==> config.mk <==
export PLATFORM = asap7
export DESIGN_NAME = mem_arbiter
export DESIGN_NICKNAME = d
export VERILOG_FILES = /design/src/rtl/mem_arbiter.sv
export SDC_FILE = /design/constraint.sdc
export NUM_CORES = 1
export LEC_CHECK = 0
export ABC_AREA = 0
export ABC_CLOCK_PERIOD_IN_PS = 760
export BUFFER_PORTS_ARGS = -buffer_cell BUFx2_ASAP7_75t_R
export CAP_MARGIN = 5
export CELL_PAD_IN_SITES_DETAIL_PLACEMENT = 1
export CELL_PAD_IN_SITES_GLOBAL_PLACEMENT = 1
export CORE_MARGIN = 1.2
export CORE_UTILIZATION = 41
export CORNER = WC
export DETAILED_ROUTE_END_ITERATION = 8
export GPL_TIMING_DRIVEN = 0
export PLACE_DENSITY = 0.91
export SLEW_MARGIN = 25
export SYNTH_ARGS = -nofsm -noshare
export SYNTH_HDL_FRONTEND = slang
export SYNTH_SLANG_ARGS = --single-unit
==> constraint.sdc <==
# times in ps, capacitances in fF
create_clock -name clk -period 760 [get_ports clk]
set_input_delay 152 -clock clk [delete_from_list [all_inputs] [get_ports clk]]
set_output_delay 152 -clock clk [all_outputs]
set_load 10 [all_outputs]
==> src/rtl/mem_arbiter.sv <==
// Arbitrates the core's fetch and data ports onto one memory bus, one transaction in flight.
// Optional ARB_ROUND_ROBIN_EN selects round-robin instead of fixed data-over-fetch priority.
module mem_arbiter #(
    parameter int ADDR_WIDTH = 32,
    parameter int DATA_WIDTH = 32
) (
    input  logic                      clk,
    input  logic                      reset,
    input  logic                      i_req_valid,
    output logic                      i_req_ready,
    input  logic [ADDR_WIDTH-1:0]     i_req_addr,
    output logic                      i_rsp_valid,
    output logic [DATA_WIDTH-1:0]     i_rsp_data,
    output logic                      i_rsp_err,
    input  logic                      d_req_valid,
    output logic                      d_req_ready,
    input  logic [ADDR_WIDTH-1:0]     d_req_addr,
    input  logic                      d_req_write,
    input  logic [DATA_WIDTH-1:0]     d_req_wdata,
    input  logic [DATA_WIDTH/8-1:0]   d_req_strb,
    output logic                      d_rsp_valid,
    output logic [DATA_WIDTH-1:0]     d_rsp_data,
    output logic                      d_rsp_err,
    output logic                      m_req_valid,
    input  logic                      m_req_ready,
    output logic [ADDR_WIDTH-1:0]     m_req_addr,
    output logic                      m_req_write,
    output logic [DATA_WIDTH-1:0]     m_req_wdata,
    output logic [DATA_WIDTH/8-1:0]   m_req_strb,
    input  logic                      m_rsp_valid,
    input  logic [DATA_WIDTH-1:0]     m_rsp_data,
    input  logic                      m_rsp_err
);

    typedef enum logic [1:0] {IDLE, REQ, RESP} state_t;
    typedef enum logic {OWN_INSTR, OWN_DATA} owner_t;

    state_t state, state_next;
    owner_t owner;
`ifdef ARB_ROUND_ROBIN_EN
    owner_t last_grant;
`endif

    logic rsp_fire;
    logic can_grant;
    logic grant_data;
    logic grant_instr;
    logic grant_any;

    // A grant may happen in IDLE or in the cycle the outstanding response returns.
    always_comb begin
        rsp_fire  = (state == RESP) && m_rsp_valid;
        can_grant = !reset && ((state == IDLE) || rsp_fire);
`ifdef ARB_ROUND_ROBIN_EN
        grant_data = d_req_valid && (!i_req_valid || (last_grant == OWN_INSTR));
`else
        grant_data = d_req_valid;
`endif
        grant_data  = can_grant && grant_data;
        grant_instr = can_grant && i_req_valid && !grant_data;
        grant_any   = grant_data || grant_instr;
    end

    assign i_req_ready = grant_instr;
    assign d_req_ready = grant_data;

    always_comb begin
        state_next = state;
        case (state)
            IDLE:    if (grant_any) state_next = REQ;
            REQ:     if (m_req_ready) state_next = RESP;
            RESP:    if (rsp_fire) state_next = grant_any ? REQ : IDLE;
            default: state_next = IDLE;
        endcase
    end

    always_ff @(posedge clk) begin
        if (reset) state <= IDLE;
        else       state <= state_next;
    end

    always_ff @(posedge clk) begin
        if (reset) begin
            owner       <= OWN_INSTR;
`ifdef ARB_ROUND_ROBIN_EN
            last_grant  <= OWN_INSTR;
`endif
            m_req_valid <= 1'b0;
            m_req_addr  <= '0;
            m_req_write <= 1'b0;
            m_req_wdata <= '0;
            m_req_strb  <= '0;
            i_rsp_valid <= 1'b0;
            i_rsp_data  <= '0;
            i_rsp_err   <= 1'b0;
            d_rsp_valid <= 1'b0;
            d_rsp_data  <= '0;
            d_rsp_err   <= 1'b0;
        end else begin
            i_rsp_valid <= 1'b0;
            d_rsp_valid <= 1'b0;
            // m_req_write still describes the finishing transaction even if a new grant lands now.
            if (rsp_fire) begin
                if (owner == OWN_DATA) begin
                    d_rsp_valid <= 1'b1;
                    d_rsp_data  <= m_req_write ? '0 : m_rsp_data;
                    d_rsp_err   <= m_rsp_err;
                end else begin
                    i_rsp_valid <= 1'b1;
                    i_rsp_data  <= m_rsp_data;
                    i_rsp_err   <= m_rsp_err;
                end
            end
            if ((state == REQ) && m_req_ready) m_req_valid <= 1'b0;
            if (grant_any) begin
                m_req_valid <= 1'b1;
                owner       <= grant_data ? OWN_DATA : OWN_INSTR;
`ifdef ARB_ROUND_ROBIN_EN
                last_grant  <= grant_data ? OWN_DATA : OWN_INSTR;
`endif
                if (grant_data) begin
                    m_req_addr  <= d_req_addr;
                    m_req_write <= d_req_write;
                    m_req_wdata <= d_req_wdata;
                    m_req_strb  <= d_req_write ? d_req_strb : '1;
                end else begin
                    m_req_addr  <= i_req_addr;
                    m_req_write <= 1'b0;
                    m_req_wdata <= '0;
                    m_req_strb  <= '1;
                end
            end
        end
    end

    // A bus response with nothing outstanding is dropped; flag it in simulation.
    always_ff @(posedge clk) begin
        if (!reset) begin
            assert (!m_rsp_valid || (state == RESP))
                else $warning("mem_arbiter: m_rsp_valid outside RESP ignored");
        end
    end

endmodule

-- Yosys cells after proc, flatten, opt, wreduce, memory -nomap -nowiden
Index checks and enable logic that the tools add are counted.
- equality and inequality tests: 5
- muxes and demuxes: 16
- bitwise gates (word level): 2
- reductions and logical operators: 16
- operator list (kind ; count):
    32-bit 2-to-1 mux ; 3
    4-bit 2-to-1 mux ; 2
    1-bit 2-to-1 mux ; 7
    1-bit logical AND ; 6
    2-bit 2-to-1 mux ; 3
    2-bit inequality test (second input constant) ; 3
    2-bit one-hot mux with 3 select lines ; 1
    2-bit AND reduction ; 2
    3-bit AND reduction ; 1
    2-bit by 1-bit == test with 1-bit output (second input constant) ; 1
    2-bit == test (second input constant) ; 1
    1-bit zero test ; 2
    2-bit zero test ; 1
    1-bit logical OR ; 2
    1-bit inverter ; 2
    2-bit nonzero test ; 1
    2-bit OR reduction ; 1
- bits in registers: 141
- bits of input ports: 140
- output and inout bits: 140
- logic and storage cells: 52

-- Logic depth before layout (Yosys ltp)
Gate-level depths: netlist of run 1.
- word-level depth: 11
- gate-level depth with buffers: 8
- depth with buffers taken out: 5

-- Least setup slack after synthesis of run 1
No wires, ideal clock.
- kind: input to output
- from: input reset
- to: output i_req_ready
- arrival: 413.4 ps
- data required time: 608.0 ps
- path slack: 194.6 ps
- cell stages on the path: 4
- path buffers: 2
- cell sequence: BUFx3 -> INVx1 -> BUFx2 -> AND5x1
- cells in the longest elaborated chain, start to end: 5
- elaborated cells between the ends (all ways): 6
- classes of those cells: reduce/logical: 6
- RTL lines (item ; RTL line ; RTL):
    start, declared ; 8 ; input logic reset,
    1-bit zero test * ; -- ;
    1-bit logical AND * ; 53 ; can_grant = !reset && ((state == IDLE) || rsp_fire);
    1-bit logical AND ; 59 ; grant_data = can_grant && grant_data;
    1-bit zero test ; 60 ; grant_instr = can_grant && i_req_valid && !grant_data;
    1-bit logical AND * ; 60 ;
    end, declared ; 10 ; output logic i_req_ready,
Every way passes the cells marked *; elsewhere a longest branch is shown, timed or not.

-- Worst setup path in the final report of run 1
- from: register state[1]
- to: output d_req_ready
- cells in the longest elaborated chain, start to end: 5
- elaborated cells between the ends (all ways): 6
- classes of those cells: eq/ne: 1; reduce/logical: 5
- RTL lines (item ; RTL line ; RTL):
    start, declared ; 38 ; state_t state, state_next;
    start signal, assigned ; 79 ; else state <= state_next;
    2-bit == test ; 52 ; rsp_fire = (state == RESP) && m_rsp_valid;
    1-bit logical AND ; 52 ;
    1-bit logical OR * ; 53 ;
    1-bit logical AND * ; 53 ;
    1-bit logical AND * ; 59 ;
    end, declared ; 16 ; output logic d_req_ready,
Marked as above.

==> flow_summary_export.csv, run 1 <==
group,metric,value,unit
layout,fin_nets,1195,
global_route,grt-busiest-layer,"M2",
layout,syn_to_final_growth,32.9,%
layout,instances_no_fill,1178,
sta,slew_headroom,67.6,%
layout,final_layout_size_suffix_gt1_share,55.9,%
floorplanning,pin_count,280,
global_route,globalRoutem4Util,7.56,%
synth,syn_area,92.4,um2
placed_design,gp_congestion,0.561,
cts,htree_levels,4,
floorplanning,die_area,303,um2
cts,insertion_delay,124,ps
synth,synth_top_area_cell,"DFFHQNx1",
worst_setup_path,crit_type,"flip-flop to output pin",
floorplanning,start_util,41.6,%
job,cap_violations,0,
floorplanning,die-height,17.4,um
power,finalPower,451,uW
floorplanning,die_w,17.4,um
synth,synth_top_area_share,44.5,%
drt,routed_wl,2480,um
global_route,grt_pass1_vias,7350,
synth,async_reset_ff_share,0,%
cts,cts_made_buffers,17,
sta,rsz0062_at_grt,"false",
synth,yosysWarnings,1,
power,p_leak,1750,nW
synth,synthTopCellsByArea,"DFFHQNx1, BUFx2, OA211x2",
power,switchingPower,142,uW
synth,syn_inst,757,
placed_design,hpwlAfterDp,2020,um
worst_setup_path,critPathMaxFanout,10,
sta,setup_tns,0,ps
cts,post_cts_resized,0,
global_route,grt_use_total,9.84,%
worst_setup_path,crit_path_end_kind,"output pin",
synth,synth_cell_types,27,
global_route,grt_max_degree,17,
worst_setup_path,cp.arrival,517,ps
power,powerDensity,3670,mW/mm2
sta,setup_violations,0,
floorplanning,rows,55,
placed_design,port_buffers,279,
power,intPower,307,uW
sta,timing.fmax,1490,MHz
hold_path,hold-path-cell-count,3,
sta,drv_slew,0,
synth,syn-num-nets,897,
cts,cts-root-buf,"BUFx4",
power,switching_share,31.4,%
global_route,grt-ovfl-total,0,
cts,clk_pin_slew,26,ps
drt,drt_pass1_iterations,4,
layout,antenna_cells,0,
cts,cts_buffer_depth,2,
global_route,use_m2,19.1,%
run_status,status,"finished clean",
floorplanning,coreArea,222,um2
placed_design,place_inst,1146,
worst_setup_path,startpoint_type,"flip-flop",
synth,synth_ff_type,"DFFHQNx1",
sta,fin_worst_skew,8.22,ps
sta,holdWs,61.5,ps
worst_setup_path,required,608,ps
cts,postCtsSetupRepairBufs,0,
power,p_comb_share,20.0,%
sta,finalHoldViolCount,0,
drt,drc,0,
synth,synth.avg_cell_area,0.122,um2
synth,synth_seq_cells,141,
synth,netlist_top_cells_count,"INVx1, DFFHQNx1, BUFx2",
hold_path,hp-class,"primary input to flip-flop",
cts,holdBufCountCts,0,
global_route,grt_pass1_wl,3750,um
global_route,grt_use_m3,18.2,%
synth,yosysMostFrequentCell,"INVx1",
drt,ant_nets,0,
power,clkPwrFrac,38.2,%
power,pwr-share-seq,41.7,%
worst_setup_path,reg2regPathDepth,8,
sta,min_period_over_period,88.1,%
drt,vias_per_cell,6.16,
power,ir_drop,0.00170,V
synth,ys_seq_area_share,44.5,%
sta,period_needed,669,ps
drt,drt-initial-drc-count,78,
drt,vias,7257,
sta,worst_pin_slew,104,ps
drt,wl_per_cell,2.10,um
cts,numClockSinks,141,
cts,cts_tree,"built",
-- power groups by stage --
stage / Combinational, mW / Sequential (mW) / Clock, mW
2_1_floorplan: 0.0671 / 0.193 / 0
3_3_place_gp: 0.0899 / 0.194 / 0
3_5_place_dp: 0.0907 / 0.194 / 0
4_1_cts: 0.0911 / 0.188 / 0.174
5_1_grt: 0.0941 / 0.188 / 0.180
6_report: 0.0903 / 0.188 / 0.172
-- final timing paths --
kind | slack, ps | to | start
worst max register to register | 317 | m_req_addr[29] | state[1]
worst min register to register | 90 | m_req_strb[1] | m_req_strb[1]
worst max-delay path | 91 | d_req_ready | state[1]
worst min-delay path | 61 | m_req_strb[2] | d_req_strb[2]
-- state kept, by name (all words and copies together), names as in the netlist, 2 cells and up --
name	flops
d_rsp_data	32
m_req_strb	4
i_rsp_data	32
m_req_wdata	32
m_req_addr	32
state	2
-- cell usage in the layout (no fill, tap or decap), drive strengths merged --
master,instances
NAND2,66
AO32,32
AND4,1
AO22,32
AND5,1
NOR2,3
AO21,32
OR3,3
AND2,67
CKINVDC,8
OA21,1
AOI221,4
AOI211,1
OA211,66
BUF,444
DFFHQN,141
AOI21,3
INV,156
OR2,2
AND3,1
OR4,4
-- final cells by class --
class / instances / area, um2
repair buffers: 279 / 20.3
well taps: 110 / 3.21
multi-input cells: 319 / 33.0
plain buffers: 147 / 11.7
fillers: 1646 / 99.3
clock inverters: 14 / 3.40
clock buffers: 18 / 3.48
flip-flops and latches: 141 / 41.1
inverters: 150 / 6.60
-- routing by layer --
layer	up-vias	share of wire, %	wire [um]
M4	137	16	407
M7	-	0	0
M2	3694	35	872
M3	486	43	1060
M1	2940	-	-
M5	0	5.7	142
M6	0	0	0
-- critical path, cell delays in order (launching register included) --
cell	delay (ps)
DFFHQNx1	105
NOR2x1	36
OR4x2	95
INVx3	23
BUFx6f	35
BUFx6f	33
BUFx2	59
-- per-stage QoR --
step                      cell area [um2]  setup slack [ps]  utilization, %
final                                 123              90.7            55.3
after global routing                  123              68.0            55.3
after CTS                             123              87.9            55.3
after detailed placement              116               107            52.2
after global placement                116               111            52.2
after floorplan                      92.4               195               -
-- cells by family after synthesis --
family	count (synthesis)	share of synthesized area, %
compound gates	171	21.5
buf+inv	297	19.8
flops	141	44.5
simple gates	148	14.2
Power figures use the tool's default switching activity.
==> inputs of run 2 (changes only) <==
--- a/config.mk
+++ b/config.mk
@@ -16,7 +16,7 @@
 export CORNER = WC
 export DETAILED_ROUTE_END_ITERATION = 8
 export GPL_TIMING_DRIVEN = 0
-export PLACE_DENSITY = 0.91
+export PLACE_DENSITY_LB_ADDON = 0.1
 export SLEW_MARGIN = 25
 export SYNTH_ARGS = -nofsm -noshare
 export SYNTH_HDL_FRONTEND = slang
==> flow_summary_export.csv, run 2 (synthesis gave the netlist of run 1 again) <==
group,metric,value,unit
layout,fin_nets,1195,
placed_design,hpwlAfterDp,1900,um
power,ir_drop,0.00149,V
worst_setup_path,critPathMaxFanout,10,
global_route,grt-ovfl-total,0,
hold_path,hold-path-cell-count,3,
sta,fin_worst_skew,7.52,ps
cts,holdBufCountCts,0,
hold_path,hp-class,"primary input to flip-flop",
worst_setup_path,cp.arrival,522,ps
sta,setup_tns,0,ps
cts,clk_pin_slew,23,ps
sta,setup_violations,0,
global_route,grt_pass1_vias,7229,
placed_design,place_inst,1146,
layout,syn_to_final_growth,31.5,%
layout,finish.utilization,54.7,%
layout,nFillCells,1754,
worst_setup_path,required,608,ps
sta,holdWs,65.2,ps
worst_setup_path,crit_path_frequent_cell,"BUFx6f",
floorplanning,die-height,17.4,um
job,cap_violations,0,
cts,htree_levels,4,
worst_setup_path,cpMaxStageDelayCell,"DFFHQNx1",
power,powerDensity,3730,mW/mm2
worst_setup_path,cp.depth,6,
worst_setup_path,crit_chain,"NOR2x1, OR4x2, INVx3, BUFx6f, BUFx6f, BUFx2",
cts,cts_made_buffers,17,
worst_setup_path,crit_type,"flip-flop to output pin",
hold_path,min_from,"d_req_strb[2]",
cts,numClockSinks,141,
power,p_leak,1750,nW
drt,drc,0,
floorplanning,die_area,303,um2
layout,most-common-layout-cells,"BUFx2, INVx1, DFFHQNx1",
worst_setup_path,startpoint_type,"flip-flop",
floorplanning,die_w,17.4,um
cts,post_cts_resized,0,
worst_setup_path,reg2regPathDepth,8,
sta,finalHoldViolCount,0,
drt,wl_per_cell,1.99,um
layout,final_layout_size_suffix_gt1_share,55.9,%
placed_design,port_buffers,279,
layout,stdcell_area,122,um2
cts,cts-root-buf,"BUFx4",
power,finalPower,453,uW
placed_design,place_ws,103,ps
sta,rsz0062_at_grt,"false",
global_route,grt_pass1_wl,3620,um
drt,drt_pass1_iterations,4,
sta,period_needed,674,ps
cts,cts_buffer_depth,2,
drt,vias,7116,
floorplanning,start_util,41.6,%
global_route,grt_max_degree,17,
worst_setup_path,slowest_delay,106,ps
cts,insertion_delay,122,ps
layout,antenna_cells,0,
placed_design,gp_congestion,0.554,
cts,cts_tree,"built",
floorplanning,rows,55,
sta,slew_headroom,67.6,%
worst_setup_path,crit_start,"state[1]",
sta,worst_pin_slew,104,ps
worst_setup_path,r2r_start,"state[1]",
sta,min_period_over_period,88.7,%
run_status,status,"finished clean",
floorplanning,pin_count,280,
worst_setup_path,worst-path-buf-inv,4,
worst_setup_path,crit_path_end_kind,"output pin",
sta,post-route-worst-setup-slack,86.0,ps
worst_setup_path,path_delay_family,"buffers and inverters",
floorplanning,coreArea,222,um2
placed_design,placed_area,116,um2
layout,layout_commonest_cell,"BUFx2",
sta,timing.fmax,1480,MHz
drt,drt-initial-drc-count,111,
drt,routed_wl,2350,um
layout,instances_no_fill,1177,
global_route,grt_use_total,9.47,%
cts,postCtsSetupRepairBufs,0,
drt,vias_per_cell,6.05,
sta,drv_slew,0,
drt,ant_nets,0,
## run 2: cell count changes in the layout (fill, tap and decap cells not counted)
cell          before  now
BUFx10            16   19
BUFx2            404  405
BUFx24             0    1
INVx3              1    4
CKINVDCx10         1    0
CKINVDCx6p67       4    1
INVx6              5    1
INVx5              1    4
BUFx4f             1    0
CKINVDCx5p33       3    0
## run 2: worst reg2reg max path, delay by kind of cell, from the launching register on
| family | cells | stage delay, ps |
|---|---|---|
| AND/OR/NAND/NOR | 2 | 135 |
| AO/OA/AOI/OAI | 2 | 67 |
| buffers and inverters | 4 | 120 |
| flip-flops | 1 | 106 |
## run 2: layout make-up
class | count | area [um2] | share of cell area (%)
multi-input cells | 319 | 33.0 | 27.2
clock buffers | 22 | 4.49 | 3.70
flip-flops and latches | 141 | 41.1 | 33.8
inverters | 150 | 6.60 | 5.43
well taps | 110 | 3.21 | 2.64
plain buffers | 147 | 11.7 | 9.61
clock inverters | 9 | 1.09 | 0.900
repair buffers | 279 | 20.3 | 16.7
## run 2: path summary, 6_finish.rpt
kind | end | slack (ps)
max | d_req_ready | 86
min | m_req_strb[2] | 65
max reg2reg | m_req_addr[29] | 311
min reg2reg | m_req_strb[0] | 90
## run 2: power breakdown
group | switching (mW) | total [mW] | internal (mW) | leakage [nW]
sequential | 0.00418 | 0.188 | 0.184 | 369
clock | 0.0722 | 0.175 | 0.102 | 108
combinational | 0.0515 | 0.0900 | 0.0372 | 1280
total | 0.128 | 0.453 | 0.323 | 1750
## run 2: layer usage
| metal | share of wire [%] | global-route usage [%] | wire length, um | vias to the layer above |
|---|---|---|---|---|
| M1 | - | - | - | 2939 |
| M2 | 37 | 18.9 | 863 | 3582 |
| M3 | 43 | 17.5 | 1010 | 411 |
| M4 | 12 | 5.85 | 292 | 184 |
| M5 | 7.7 | 4.60 | 180 | 0 |
| M6 | 0 | 0 | 0 | 0 |
| M7 | 0 | 0 | 0 | - |
